**config.mk**
```make
export PLATFORM = asap7
export DESIGN_NAME = score_keeper
export DESIGN_NICKNAME = d
export VERILOG_FILES = /design/src/rtl/scoreboard_pkg.sv /design/src/rtl/bcd_score_counter.sv /design/src/rtl/score_keeper.sv
export SDC_FILE = /design/constraint.sdc
export NUM_CORES = 1
export LEC_CHECK = 0
export ABC_AREA = 1
export BUFFER_PORTS_ARGS = -buffer_cell BUFx4_ASAP7_75t_R
export CAP_MARGIN = 25
export CORE_MARGIN = 0.75
export CORE_UTILIZATION = 50
export CORNER = BC
export DETAILED_ROUTE_END_ITERATION = 10
export MAX_ROUTING_LAYER = M5
export PLACE_DENSITY = 0.73
export RECOVER_POWER = 100
export SYNTH_ARGS = -nofsm -noshare
export SYNTH_HDL_FRONTEND = slang
export SYNTH_SLANG_ARGS = --single-unit
```
**constraint.sdc**
```tcl
# times in ps, capacitances in fF
create_clock -name clk_1khz -period 250 [get_ports clk_1khz]
set_input_delay 50 -clock clk_1khz [delete_from_list [all_inputs] [get_ports clk_1khz]]
set_output_delay 50 -clock clk_1khz [all_outputs]
set_load 10 [all_outputs]
```
**src/rtl/scoreboard_pkg.sv**
```systemverilog
// Shared constants and helpers for the two-player score keeper:
// BCD digit width, 7-segment glyph table, digit-select codes and scan order.
package scoreboard_pkg;

  localparam int BCD_W = 4;

  // Glyphs for digits 0..9, active-high, bit order gfedcba.
  localparam logic [6:0] SEG_TABLE [0:9] = '{
    7'h3F, 7'h06, 7'h5B, 7'h4F, 7'h66,
    7'h6D, 7'h7D, 7'h07, 7'h7F, 7'h6F
  };

  localparam logic [6:0] SEG_BLANK = 7'h00;

  // One-hot digit selects, in display scan order.
  localparam logic [3:0] DIG_P1_TENS  = 4'b0001;
  localparam logic [3:0] DIG_P1_UNITS = 4'b0010;
  localparam logic [3:0] DIG_P2_TENS  = 4'b0100;
  localparam logic [3:0] DIG_P2_UNITS = 4'b1000;

  typedef enum logic [1:0] {
    SCAN_P1_TENS  = 2'd0,
    SCAN_P1_UNITS = 2'd1,
    SCAN_P2_TENS  = 2'd2,
    SCAN_P2_UNITS = 2'd3
  } scan_e;

  // Decimal constant to two-digit packed BCD {tens, units}.
  function automatic logic [2*BCD_W-1:0] to_bcd(input int value);
    return {BCD_W'(value / 10), BCD_W'(value % 10)};
  endfunction

  // Digit to glyph; non-decimal codes show nothing.
  function automatic logic [6:0] seg_encode(input logic [BCD_W-1:0] digit);
    if (digit < BCD_W'(10)) return SEG_TABLE[digit];
    return SEG_BLANK;
  endfunction

endpackage

```
**src/rtl/bcd_score_counter.sv**
```systemverilog
// One player's score: rising-edge detection on the up/down requests,
// saturating two-digit BCD up/down count and synchronous clear.
module bcd_score_counter
  import scoreboard_pkg::*;
#(
  parameter int MAX_SCORE = 99
) (
  input  logic                 clk,
  input  logic                 rst_n,
  input  logic                 up,
  input  logic                 down,
  input  logic                 clear,
  output logic [2*BCD_W-1:0]   score
);

  localparam logic [2*BCD_W-1:0] MAX_BCD = to_bcd(MAX_SCORE);

  logic up_q;
  logic down_q;
  // Low until the first edge after reset release, so a request that is
  // already high at release only loads the history and is never counted.
  logic primed;

  logic up_evt;
  logic down_evt;
  logic [BCD_W-1:0] tens;
  logic [BCD_W-1:0] units;
  logic [2*BCD_W-1:0] score_inc;
  logic [2*BCD_W-1:0] score_dec;

  assign up_evt   = primed & up   & ~up_q;
  assign down_evt = primed & down & ~down_q;

  assign tens  = score[2*BCD_W-1:BCD_W];
  assign units = score[BCD_W-1:0];

  // BCD neighbours of the current score, with digit carry/borrow.
  always_comb begin
    // NOTE: every always_comb output gets a default first so no path can leave it unassigned and infer a latch.
    score_inc = score;
    score_dec = score;
    if (units == BCD_W'(9)) score_inc = {tens + BCD_W'(1), BCD_W'(0)};
    else                    score_inc = {tens, units + BCD_W'(1)};
    if (units == BCD_W'(0)) score_dec = {tens - BCD_W'(1), BCD_W'(9)};
    else                    score_dec = {tens, units - BCD_W'(1)};
  end

  // Request history and score register; clear wins over any event.
  always_ff @(posedge clk or negedge rst_n) begin
    if (!rst_n) begin
      up_q   <= 1'b0;
      down_q <= 1'b0;
      primed <= 1'b0;
      score  <= '0;
    end else begin
      // NOTE: sequential state uses non-blocking assignments so every flop samples pre-edge values.
      up_q   <= up;
      down_q <= down;
      primed <= 1'b1;
      if (clear) begin
        score <= '0;
      end else if (up_evt && !down_evt) begin
        if (score != MAX_BCD) score <= score_inc;
      end else if (down_evt && !up_evt) begin
        if (score != '0) score <= score_dec;
      end
    end
  end

endmodule

```
**src/rtl/score_keeper.sv**
```systemverilog
// Two-player score keeper: two BCD score counters plus a four-digit
// multiplexed 7-segment display scanned one digit per clock.
module score_keeper
  import scoreboard_pkg::*;
#(
  parameter int MAX_SCORE = 99
) (
  input  logic               clk_1khz,
  input  logic               rst_i,
  input  logic               p1_up_i,
  input  logic               p1_down_i,
  input  logic               p2_up_i,
  input  logic               p2_down_i,
  input  logic               clear_i,
  output logic [2*BCD_W-1:0] score_p1_o,
  output logic [2*BCD_W-1:0] score_p2_o,
  output logic [6:0]         seg_o,
  output logic [3:0]         dig_sel_o
);

  bcd_score_counter #(.MAX_SCORE(MAX_SCORE)) u_p1 (
    .clk   (clk_1khz),
    .rst_n (rst_i),
    .up    (p1_up_i),
    .down  (p1_down_i),
    .clear (clear_i),
    .score (score_p1_o)
  );

  bcd_score_counter #(.MAX_SCORE(MAX_SCORE)) u_p2 (
    .clk   (clk_1khz),
    .rst_n (rst_i),
    .up    (p2_up_i),
    .down  (p2_down_i),
    .clear (clear_i),
    .score (score_p2_o)
  );

  scan_e            scan_idx;
  scan_e            scan_next;
  logic [BCD_W-1:0] digit;
  logic             is_tens;
  logic [3:0]       sel_next;
  logic [6:0]       seg_next;

  assign scan_next = scan_e'(scan_idx + 2'd1);

  // Pick the digit and select for the slot the scan moves into, so the
  // registered outputs always match the scan index they are shown with.
  always_comb begin
    digit    = '0;
    is_tens  = 1'b0;
    sel_next = DIG_P1_TENS;
    case (scan_next)
      SCAN_P1_TENS: begin
        digit    = score_p1_o[2*BCD_W-1:BCD_W];
        is_tens  = 1'b1;
        sel_next = DIG_P1_TENS;
      end
      SCAN_P1_UNITS: begin
        digit    = score_p1_o[BCD_W-1:0];
        sel_next = DIG_P1_UNITS;
      end
      SCAN_P2_TENS: begin
        digit    = score_p2_o[2*BCD_W-1:BCD_W];
        is_tens  = 1'b1;
        sel_next = DIG_P2_TENS;
      end
      SCAN_P2_UNITS: begin
        digit    = score_p2_o[BCD_W-1:0];
        sel_next = DIG_P2_UNITS;
      end
      default: ;
    endcase
    // Leading zero suppression applies to tens digits only.
    seg_next = (is_tens && digit == '0) ? SEG_BLANK : seg_encode(digit);
  end

  // Scan index plus select and segment registers, all updated together.
  always_ff @(posedge clk_1khz or negedge rst_i) begin
    if (!rst_i) begin
      scan_idx  <= SCAN_P1_TENS;
      dig_sel_o <= DIG_P1_TENS;
      seg_o     <= SEG_BLANK;
    end else begin
      scan_idx  <= scan_next;
      dig_sel_o <= sel_next;
      seg_o     <= seg_next;
    end
  end

endmodule

```
==> flow_metrics.tcl, run 1 <==
set metrics [dict create \
    mappedNetlistArea_um2 38.35 \
    rsz0062_at_grt "no" \
    drtIter0Drc 12 \
    synth_compound_area_frac 0.2137 \
    ios 34 \
    crit_path_top_delay_cell "DFFASRHQNx1" \
    num_vias 2530 \
    drive_above_1_share 0.2479 \
    dpl.cell_count 415 \
    fp.dieH_um 10.26 \
    grt_pass1_wl_mm 1.039 \
    totalNegativeSetupSlack_ps 0 \
    syn_avg_cell_area_um2 0.1295 \
    clkSinkCount 34 \
    port_buffers 33 \
    final_period_minus_worst_setup_slack_ps 225.9 \
    viasPerCell 5.981 \
    synth_seq_cells 34 \
    worst_pin_slew_ps 112.3 \
    yosysSeqAreaShare 0.3361 \
    final_cell_mix "NAND2x1, INVx1, NOR2x1" \
    max_stage_delay_ps 67 \
    insertion_delay_ps 38 \
    synthTopCellsByArea "DFFASRHQNx1, NAND2x1, OAI21x1, NOR2x1, XOR2x2" \
    grt_use_m4 0.01952 \
    cts_hold_buf 0 \
    cts_resized 0 \
    dpl.hpwl_um 496.1 \
    track_usage 0.1015 \
    clkTransAtPathRegs_ps 25 \
    drc 0 \
    fin_hold_ws_ps 13.54 \
    initial_core_util 0.5073 \
    final-max-slew-violation-count 0 \
    cp.arrival_ps 251 \
    htreeDepth 2 \
    synth-xor-area-share 0.05437 \
    dp_slack_ps 31.29 \
    synthAdderAreaFrac 0 \
    hold_viol 0 \
    cp_cell_sequence "NOR2x1 > AOI22x1 > NAND2x2 > INVx3 > NAND2x1 > OAI21x1 > AOI21x1" \
    critPathKind "flop to flop" \
    critPathBufInv 1 \
    power_density_mw_per_mm2 31650 \
    skew_ps 3.595 \
    worst_slack_ps 24.13 \
    hold_path_class "input pin to flop" \
    wire_per_inst_um 1.449 \
    cts.path.max_buffers 2 \
    antenna-diode-count 0 \
    cts_buffers 5 \
    layout.cells.non_filler 423 \
    busiest_layer "M2" \
    cp_data_required_time_ps 275 \
    p_leak_nw 22.94 \
    grt_max_degree 35 \
    gp_congestion 0.6050 \
    critPathTopFamily "simple AND/OR/NAND/NOR gates" \
    status "completed" \
    ant_nets 0 \
    wirelength_um 613 \
    start_kind "flop" \
    grt_use_m3 0.1608 \
    cap_violations 0 \
    syn_inst 296 \
    setup_viol 0 \
    cts-root-buf "BUFx2" \
    final_common_cell "NAND2x1" \
    ys_types 31 \
    area_growth_pct 13.73 \
    core_um2 75.58 \
    synth-warning-count 1 \
    clock.fmax_ghz 4.427 \
    cp_max_fo 7 \
    cts_tree "done" \
    yosysTopAreaCell "DFFASRHQNx1" \
    m2_usage 0.1819 \
    synth_comb_area_leader "simple AND/OR/NAND/NOR gates" \
    synthSimpleGateAreaFrac 0.2966 \
    cp-end-kind "flop" \
    period_share 0.9035 \
    vdd_drop_max_mv 6.362 \
    multi_input_area_um2 21.36 \
    grt_pass1_vias 2357 \
    fin_nets 365 \
    fp-row-count 32 \
    ff_latch_area_um2 12.89 \
    netlist.area_leader.share 0.3361 \
    dieArea_um2 105.2 \
    nFillCells 453 \
    overflow 0 \
    postCtsSetupBuffers 0 \
    die_width_um 10.26 \
    maxSlewHeadroom 0.6490 \
    first_pass_iters 3 \
]
[flip-flops by register name, summed over array words and instances (netlist names)]
| register | count |
|---|---|
| u_p1.score | 8 |
| u_p2.score | 8 |
| seg_o | 7 |
| dig_sel_o | 4 |
| scan_idx | 2 |
| u_p1.down_q | 1 |
| u_p1.up_q | 1 |
| u_p2.down_q | 1 |
| u_p2.primed | 1 |
| u_p2.up_q | 1 |
[stage by stage]
step	util	power, mW	cell area, µm²
final	0.5770	1.380	43.61
after global routing	0.5770	1.430	43.61
after floorplan	-	1.170	39.83
after CTS	0.5903	1.421	44.61
after global placement	0.5812	1.294	43.93
after detailed placement	0.5812	1.299	43.93
[cell families (layout without fill, tap and decap cells)]
family / Yosys count / count (layout)
AND/OR/NAND/NOR: 116 / 116
AO/OA/AOI/OAI: 70 / 70
buffers and inverters: 62 / 91
flip-flops: 34 / 34
XOR/XNOR: 13 / 13
other: 1 / 35
[area by class of cell]
type,count,share of cell area
Clock inverter,2,0.003343
Clock buffer,6,0.01237
Multi-Input combinational cell,199,0.4898
Sequential cell,34,0.2956
Timing Repair Buffer,34,0.06620
Tie cell,35,0.03511
Tap cell,64,0.04280
Inverter,49,0.05483
[path summary, 6_finish.rpt]
kind                                  start             to  slack, ps  cells past startpoint
worst max register to register  scan_idx[0]       seg_o[2]         24                      7
worst max-delay path            scan_idx[0]       seg_o[2]         24                      7
max in group asynchronous             rst_i   dig_sel_o[0]        175                      1
worst min register to register  scan_idx[0]    scan_idx[0]         50                      0
worst min-delay path                p2_up_i      u_p2.up_q         14                      1
min in group asynchronous             rst_i  u_p1.score[4]         27                      1
[report_power, final]
part	internal (mW)	leakage, nW	switching, mW
registers	0.253	3.88	0.0689
logic	0.343	18.6	0.593
clock network	0.0493	0.468	0.0732
[cell usage after synthesis, drive strengths merged]
library cell  number
AND3               3
XOR2              13
DFFASRHQN         34
NOR3               1
AOI21             14
NAND2             50
OAI22              2
AO21              12
AOI211             1
OA21               2
NAND3              3
OAI21             29
NOR2              42
OR2                2
BUF               13
INV               49
AND4               4
TIEHI              1
OA22               3
OR3                1
AND2              10
AOI22              7
[metal layers]
metal,part of all wire,wire [µm]
M2,0.39,242
M3,0.51,310
M4,0.073,45
M5,0.023,14
M6,0,0
M7,0,0
No activity file was read; power rests on OpenSTA's default activity.
==> inputs of run 2 (changes only) <==
- ABC_AREA: 1 -> not set
- CORE_ASPECT_RATIO: not set -> 1.2
- CORE_UTILIZATION: 50 -> 45
- PLACE_DENSITY: 0.73 -> 0.67
==> run 2 against run 1 <==
Effect of this change:
- total power down 8.1%
- non-clock buffer count is 12 higher
- largest power group unchanged
- hold slack got worse by 0.50 ps
- design area decreased by 5.2%
- register-to-register slack lost 6 ps
- cell count fell by 4.0%
==> flow_metrics.tcl, run 2 <==
set metrics [dict create \
    reg_top3 "u_p1.score: 8 flops, u_p2.score: 8 flops, seg_o: 7 flops" \
    synth_seq_cells 34 \
    synth.most_common_cell "DFFASRHQNx1" \
    track_usage 0.1023 \
    setup_viol 0 \
    syn_avg_cell_area_um2 0.1312 \
    power_frac_comb 0.632 \
    grt_pass1_vias 2422 \
    synth_top_flop_cell "DFFASRHQNx1" \
    cts_hold_buf 0 \
    final-max-slew-violation-count 0 \
    rsz0062_at_grt "no" \
    area_growth_pct 18.91 \
    insertion_delay_ps 38 \
    finalPower_mw 1.269 \
    asyncSetResetFlopFracSynth 1.000 \
    critPathLaunch "u_p2.score[3]" \
    max_stage_delay_ps 62 \
    wire_per_inst_um 1.584 \
    mappedNetlistArea_um2 34.77 \
    drive_above_1_share 0.3214 \
    worst_pin_slew_ps 112.9 \
    wl_m2_um 250 \
    hold_start "p2_down_i" \
    period_share 0.9269 \
    cts.path.max_buffers 2 \
    gp_congestion 0.5807 \
    cts_buffers 5 \
    syn_inst 265 \
    maxSlewHeadroom 0.6472 \
    clkSinkCount 34 \
    ant_nets 0 \
    final_cell_mix "INVx1, TIEHIx1, DFFASRHQNx1" \
    yosysSeqAreaShare 0.3706 \
    synthSimpleGateAreaFrac 0.2507 \
    vdd_drop_max_mv 4.765 \
    overflow 0 \
    cp_max_fo 8 \
    cts-root-buf "BUFx2" \
    synthTopCellsByCount "DFFASRHQNx1, INVx1, AO21x1, NAND2x1, AND3x1" \
    start_kind "flop" \
    skew_ps 3.680 \
    antenna-diode-count 0 \
    dieArea_um2 106.0 \
    swShare 0.4757 \
    crit_path_top_delay_cell "DFFASRHQNx1" \
    reg2reg_to "u_p2.score[1]" \
    fp-row-count 35 \
    synth_comb_area_leader "simple AND/OR/NAND/NOR gates" \
    cp_data_required_time_ps 275 \
    initial_core_util 0.4604 \
    clock.fmax_ghz 4.316 \
    cp-end-kind "flop" \
    synth-warning-count 1 \
    nFillCells 453 \
    p_switching_mw 0.6035 \
    cap_violations 0 \
    fin_nets 342 \
    grt_max_degree 35 \
    drtIter0Drc 37 \
    clockPowerShare 0.115 \
    critPathKind "flop to flop" \
    cts_resized 0 \
    clkTransAtPathRegs_ps 24 \
    yosysTopAreaCell "DFFASRHQNx1" \
    m3WireLength_um 342 \
    dp_slack_ps 28.16 \
    p_int_mw 0.6651 \
    dpl.hpwl_um 488.6 \
    worst_slack_ps 18.28 \
    m4RoutedLength_um 37 \
    first_pass_iters 4 \
    p_leak_nw 22.55 \
    die_width_um 9.524 \
    wirelength_um 643 \
    port_buffers 33 \
    power_density_mw_per_mm2 30680 \
    seqPwrFrac 0.252 \
    htreeDepth 2 \
    cts_tree "done" \
    fin_hold_ws_ps 13.04 \
    core_um2 75.52 \
    final_period_minus_worst_setup_slack_ps 231.7 \
    postCtsSetupBuffers 0 \
    ys_types 35 \
    num_vias 2604 \
    ios 34 \
    grt_pass1_wl_mm 1.071 \
    r2r-start "u_p2.score[3]" \
    cp.arrival_ps 257 \
    drc 0 \
    viasPerCell 6.414 \
    hold_path_class "input pin to flop" \
    synthTopCellsByArea "DFFASRHQNx1, AO21x1, OA211x2, NAND2x1, INVx1" \
    r2r_slack_ps 18 \
    synth_compound_area_frac 0.2398 \
    reg2reg_depth 7 \
    fp.dieH_um 11.13 \
    status "completed" \
    hold_viol 0 \
    cp_cell_sequence "AND4x1 > AND3x1 > OA211x2 > AOI21x1 > BUFx2 > NAND2x1 > OA21x2" \
    synth-xor-area-share 0.04612 \
    synthAdderAreaFrac 0 \
    totalNegativeSetupSlack_ps 0 \
    endpoint "u_p2.score[1]" \
    netlist.area_leader.share 0.3706 \
]
-- run 2: changes by cell type after synthesis, moves of 11 or more --
cell	previous run	this run
AND3x1	3	14
OA211x2	0	13
NOR2x1	37	12
NAND2x1	40	17
OAI21x1	29	2
AO21x1	12	24
OA21x2	2	13
-- run 2: cell families (layout without fill, tap and decap cells) --
| kind of cell | Yosys count | count (layout) |
|---|---|---|
| and+or+nand+nor | 91 | 91 |
| AOI/OAI and AO/OA | 76 | 76 |
| DFF | 34 | 34 |
| buffers and inverters | 53 | 90 |
| other | 1 | 35 |
| xor gates and xnor gates | 10 | 10 |
-- run 2: final cells by class --
type,count,area (µm²),area share
clock buffer,8,0.8456,0.02045
inverter,36,1.589,0.03843
multi-input combinational,177,18.59,0.4496
sequential,34,12.89,0.3117
tap,70,2.041,0.04937
tie,35,1.531,0.03702
timing repair buffer,46,3.864,0.09344
-- run 2: critical path: cells and delay by family, from the launching register on --
family	cells	cell delay [ps]
AOI/OAI and AO/OA	3	50
buffers and inverters	1	23
and+or+nand+nor	3	81
DFF	1	62
-- run 2: how the worst min path moves through the flow --
stage | end | slack [ps] | cells after the start
6_report | u_p2.down_q | 13 | 1
5_1_grt | u_p1.up_q | 11 | 1
4_1_cts | u_p1.up_q | 13 | 1
3_5_place_dp | scan_idx[0] | 33 | 0
3_3_place_gp | scan_idx[0] | 33 | 0
2_1_floorplan | dig_sel_o[0] | 24 | 0
-- run 2: metal layers --
layer / up-vias / part of all wire / global-route usage
M1: 1025 / - / -
M2: 1447 / 0.39 / 0.1689
M3: 116 / 0.53 / 0.1718
M4: 16 / 0.058 / 0.01930
M5: 0 / 0.020 / 0.01925
M6: 0 / 0 / -
M7: - / 0 / -
-- run 2: per-stage QoR --
step	instance area (µm²)	cells	util
5_1_grt	41.35	406	0.5475
3_3_place_gp	41.33	398	0.5473
2_1_floorplan	36.26	299	-
4_1_cts	42.18	406	0.5585
3_5_place_dp	41.33	398	0.5473
6_report	41.35	406	0.5475
-- run 2: power by group through the flow --
stage | Clock (mW) | Combinational [mW] | Sequential (mW)
2_1_floorplan | 0 | 0.728 | 0.298
5_1_grt | 0.156 | 0.832 | 0.325
6_report | 0.146 | 0.802 | 0.320
4_1_cts | 0.149 | 0.836 | 0.322
3_5_place_dp | 0 | 0.835 | 0.328
3_3_place_gp | 0 | 0.830 | 0.328
==> inputs of run 3 (changes only) <==
- CELL_PAD_IN_SITES_DETAIL_PLACEMENT: not set -> 0
- CELL_PAD_IN_SITES_GLOBAL_PLACEMENT: not set -> 1
- PLACE_DENSITY: 0.67 -> 0.81
==> run 3 against run 2 <==
Effect of this change:
- fmax up 1.0%
- critical path depth down 1
- hold slack better by 1.0 ps
- die area unchanged
- non-clock buffer count up 2
- design area up 0.35%
- clock skew up 0.090 ps
- critical path type unchanged
- highest routed layer unchanged
- sequential power down 3%
- sequential share of layout area down 0.11 points
- routed wire length up 3.4%
==> flow_metrics.tcl, run 3 (synthesized netlist as in run 2, its figures left out) <==
set metrics [dict create \
    status "completed" \
    antenna-diode-count 0 \
    stdcell_area_um2 41.49 \
    cp_data_required_time_ps 276 \
    cts_tree "done" \
    drtIter0Drc 72 \
    final_common_cell "TIEHIx1" \
    cts_resized 0 \
    dieArea_um2 106.0 \
    grt_pass1_wl_mm 1.126 \
    reg_top3 "u_p1.score: 8 flops, u_p2.score: 8 flops, seg_o: 7 flops" \
    vdd_drop_max_mv 5.458 \
    ant_nets 0 \
    finalPower_mw 1.281 \
    setup_viol 0 \
    cp_max_fo 10 \
    fp.dieH_um 11.13 \
    fp-row-count 35 \
    multi_input_area_um2 18.59 \
    postCtsSetupBuffers 0 \
    drive_above_1_share 0.3284 \
    totalNegativeSetupSlack_ps 0 \
    gp_congestion 0.5743 \
    grt_pass1_vias 2446 \
    wl_m2_um 249 \
    track_usage 0.1074 \
    viasPerCell 6.390 \
    period_share 0.9175 \
    cts_buffers 5 \
    overflow 0 \
    worst_slack_ps 20.63 \
    die_width_um 9.524 \
    final_period_minus_worst_setup_slack_ps 229.4 \
    m3WireLength_um 359 \
    clock.fmax_ghz 4.360 \
    core_um2 75.52 \
    clkTransAtPathRegs_ps 23 \
    critPathKind "flop to flop" \
    num_vias 2607 \
    cap_violations 0 \
    initial_core_util 0.4604 \
    skew_ps 3.770 \
    dp_slack_ps 25.83 \
    worst_pin_slew_ps 113.0 \
    final_cell_mix "TIEHIx1, INVx1, DFFASRHQNx1" \
    cts-root-buf "BUFx2" \
    cts.path.max_buffers 2 \
    dpl.hpwl_um 514.3 \
    dpl.cell_count 400 \
    grt_max_degree 35 \
    rsz0062_at_grt "no" \
    start_kind "flop" \
    power_density_mw_per_mm2 30880 \
    wire_per_inst_um 1.630 \
    drc 0 \
    area_growth_pct 19.33 \
    maxSlewHeadroom 0.6468 \
    hold_path_class "input pin to flop" \
    p_leak_nw 22.72 \
    htreeDepth 2 \
    clkSinkCount 34 \
    first_pass_iters 3 \
    hold_viol 0 \
    m4RoutedLength_um 42 \
    cp.arrival_ps 255 \
    layout.cells.non_filler 408 \
    ios 34 \
    place_area_um2 41.51 \
    final-max-slew-violation-count 0 \
    wirelength_um 665 \
    nFillCells 440 \
    insertion_delay_ps 39 \
    fin_nets 344 \
    cts_hold_buf 0 \
    ff_latch_area_um2 12.89 \
    cp-end-kind "flop" \
    port_buffers 33 \
]
run 3: path summary, 6_finish.rpt:
check                         startpoint       endpoint  slack, ps  cells past startpoint
hold / removal                   p1_up_i      u_p1.up_q         14                      1
setup / recovery             u_p2.primed  u_p1.score[5]         21                      6
min in group asynchronous          rst_i  u_p2.score[1]         26                      1
setup reg to reg             u_p2.primed  u_p1.score[5]         21                      6
max in group asynchronous          rst_i   dig_sel_o[0]        172                      1
hold reg to reg            u_p1.score[7]  u_p1.score[7]         45                      1
run 3: stage by stage:
stage	hold slack, ps	util
floorplan	24.21	-
global placement	44.52	0.5496
detailed placement	44.97	0.5496
CTS	12.92	0.5610
global route	10.93	0.5494
finish	14.06	0.5494
run 3: cell type report:
type / count / area share
clock buffers: 7 / 0.01862
clock inverters: 1 / 0.002108
tie cells: 35 / 0.03689
inverters: 36 / 0.03865
flip-flops and latches: 34 / 0.3106
well taps: 70 / 0.04919
multi-input cells: 177 / 0.4480
repair buffers: 48 / 0.09592
run 3: per-layer routing:
metal | share of wire | up-vias | GRT usage
M6 | 0 | 0 | -
M3 | 0.54 | 131 | 0.1771
M1 | - | 1029 | -
M5 | 0.020 | 0 | 0.02045
M7 | 0 | - | -
M2 | 0.37 | 1430 | 0.1828
M4 | 0.063 | 17 | 0.01851
run 3: critical path: stages (launching register included):
cell and delay (ps):
DFFASRHQNx1 57, INVx1 23, NAND3x1 19, OA211x2 35, AOI21x1 32, NAND2x1 31, OAI22x1 19
run 3: power by group:
group	switching (mW)	leakage (nW)	internal (mW)	total, mW
Sequential	0.0583	3.86	0.253	0.311
Combinational	0.482	18.2	0.341	0.822
Clock	0.0733	0.663	0.0744	0.148
Total	0.613	22.7	0.668	1.28
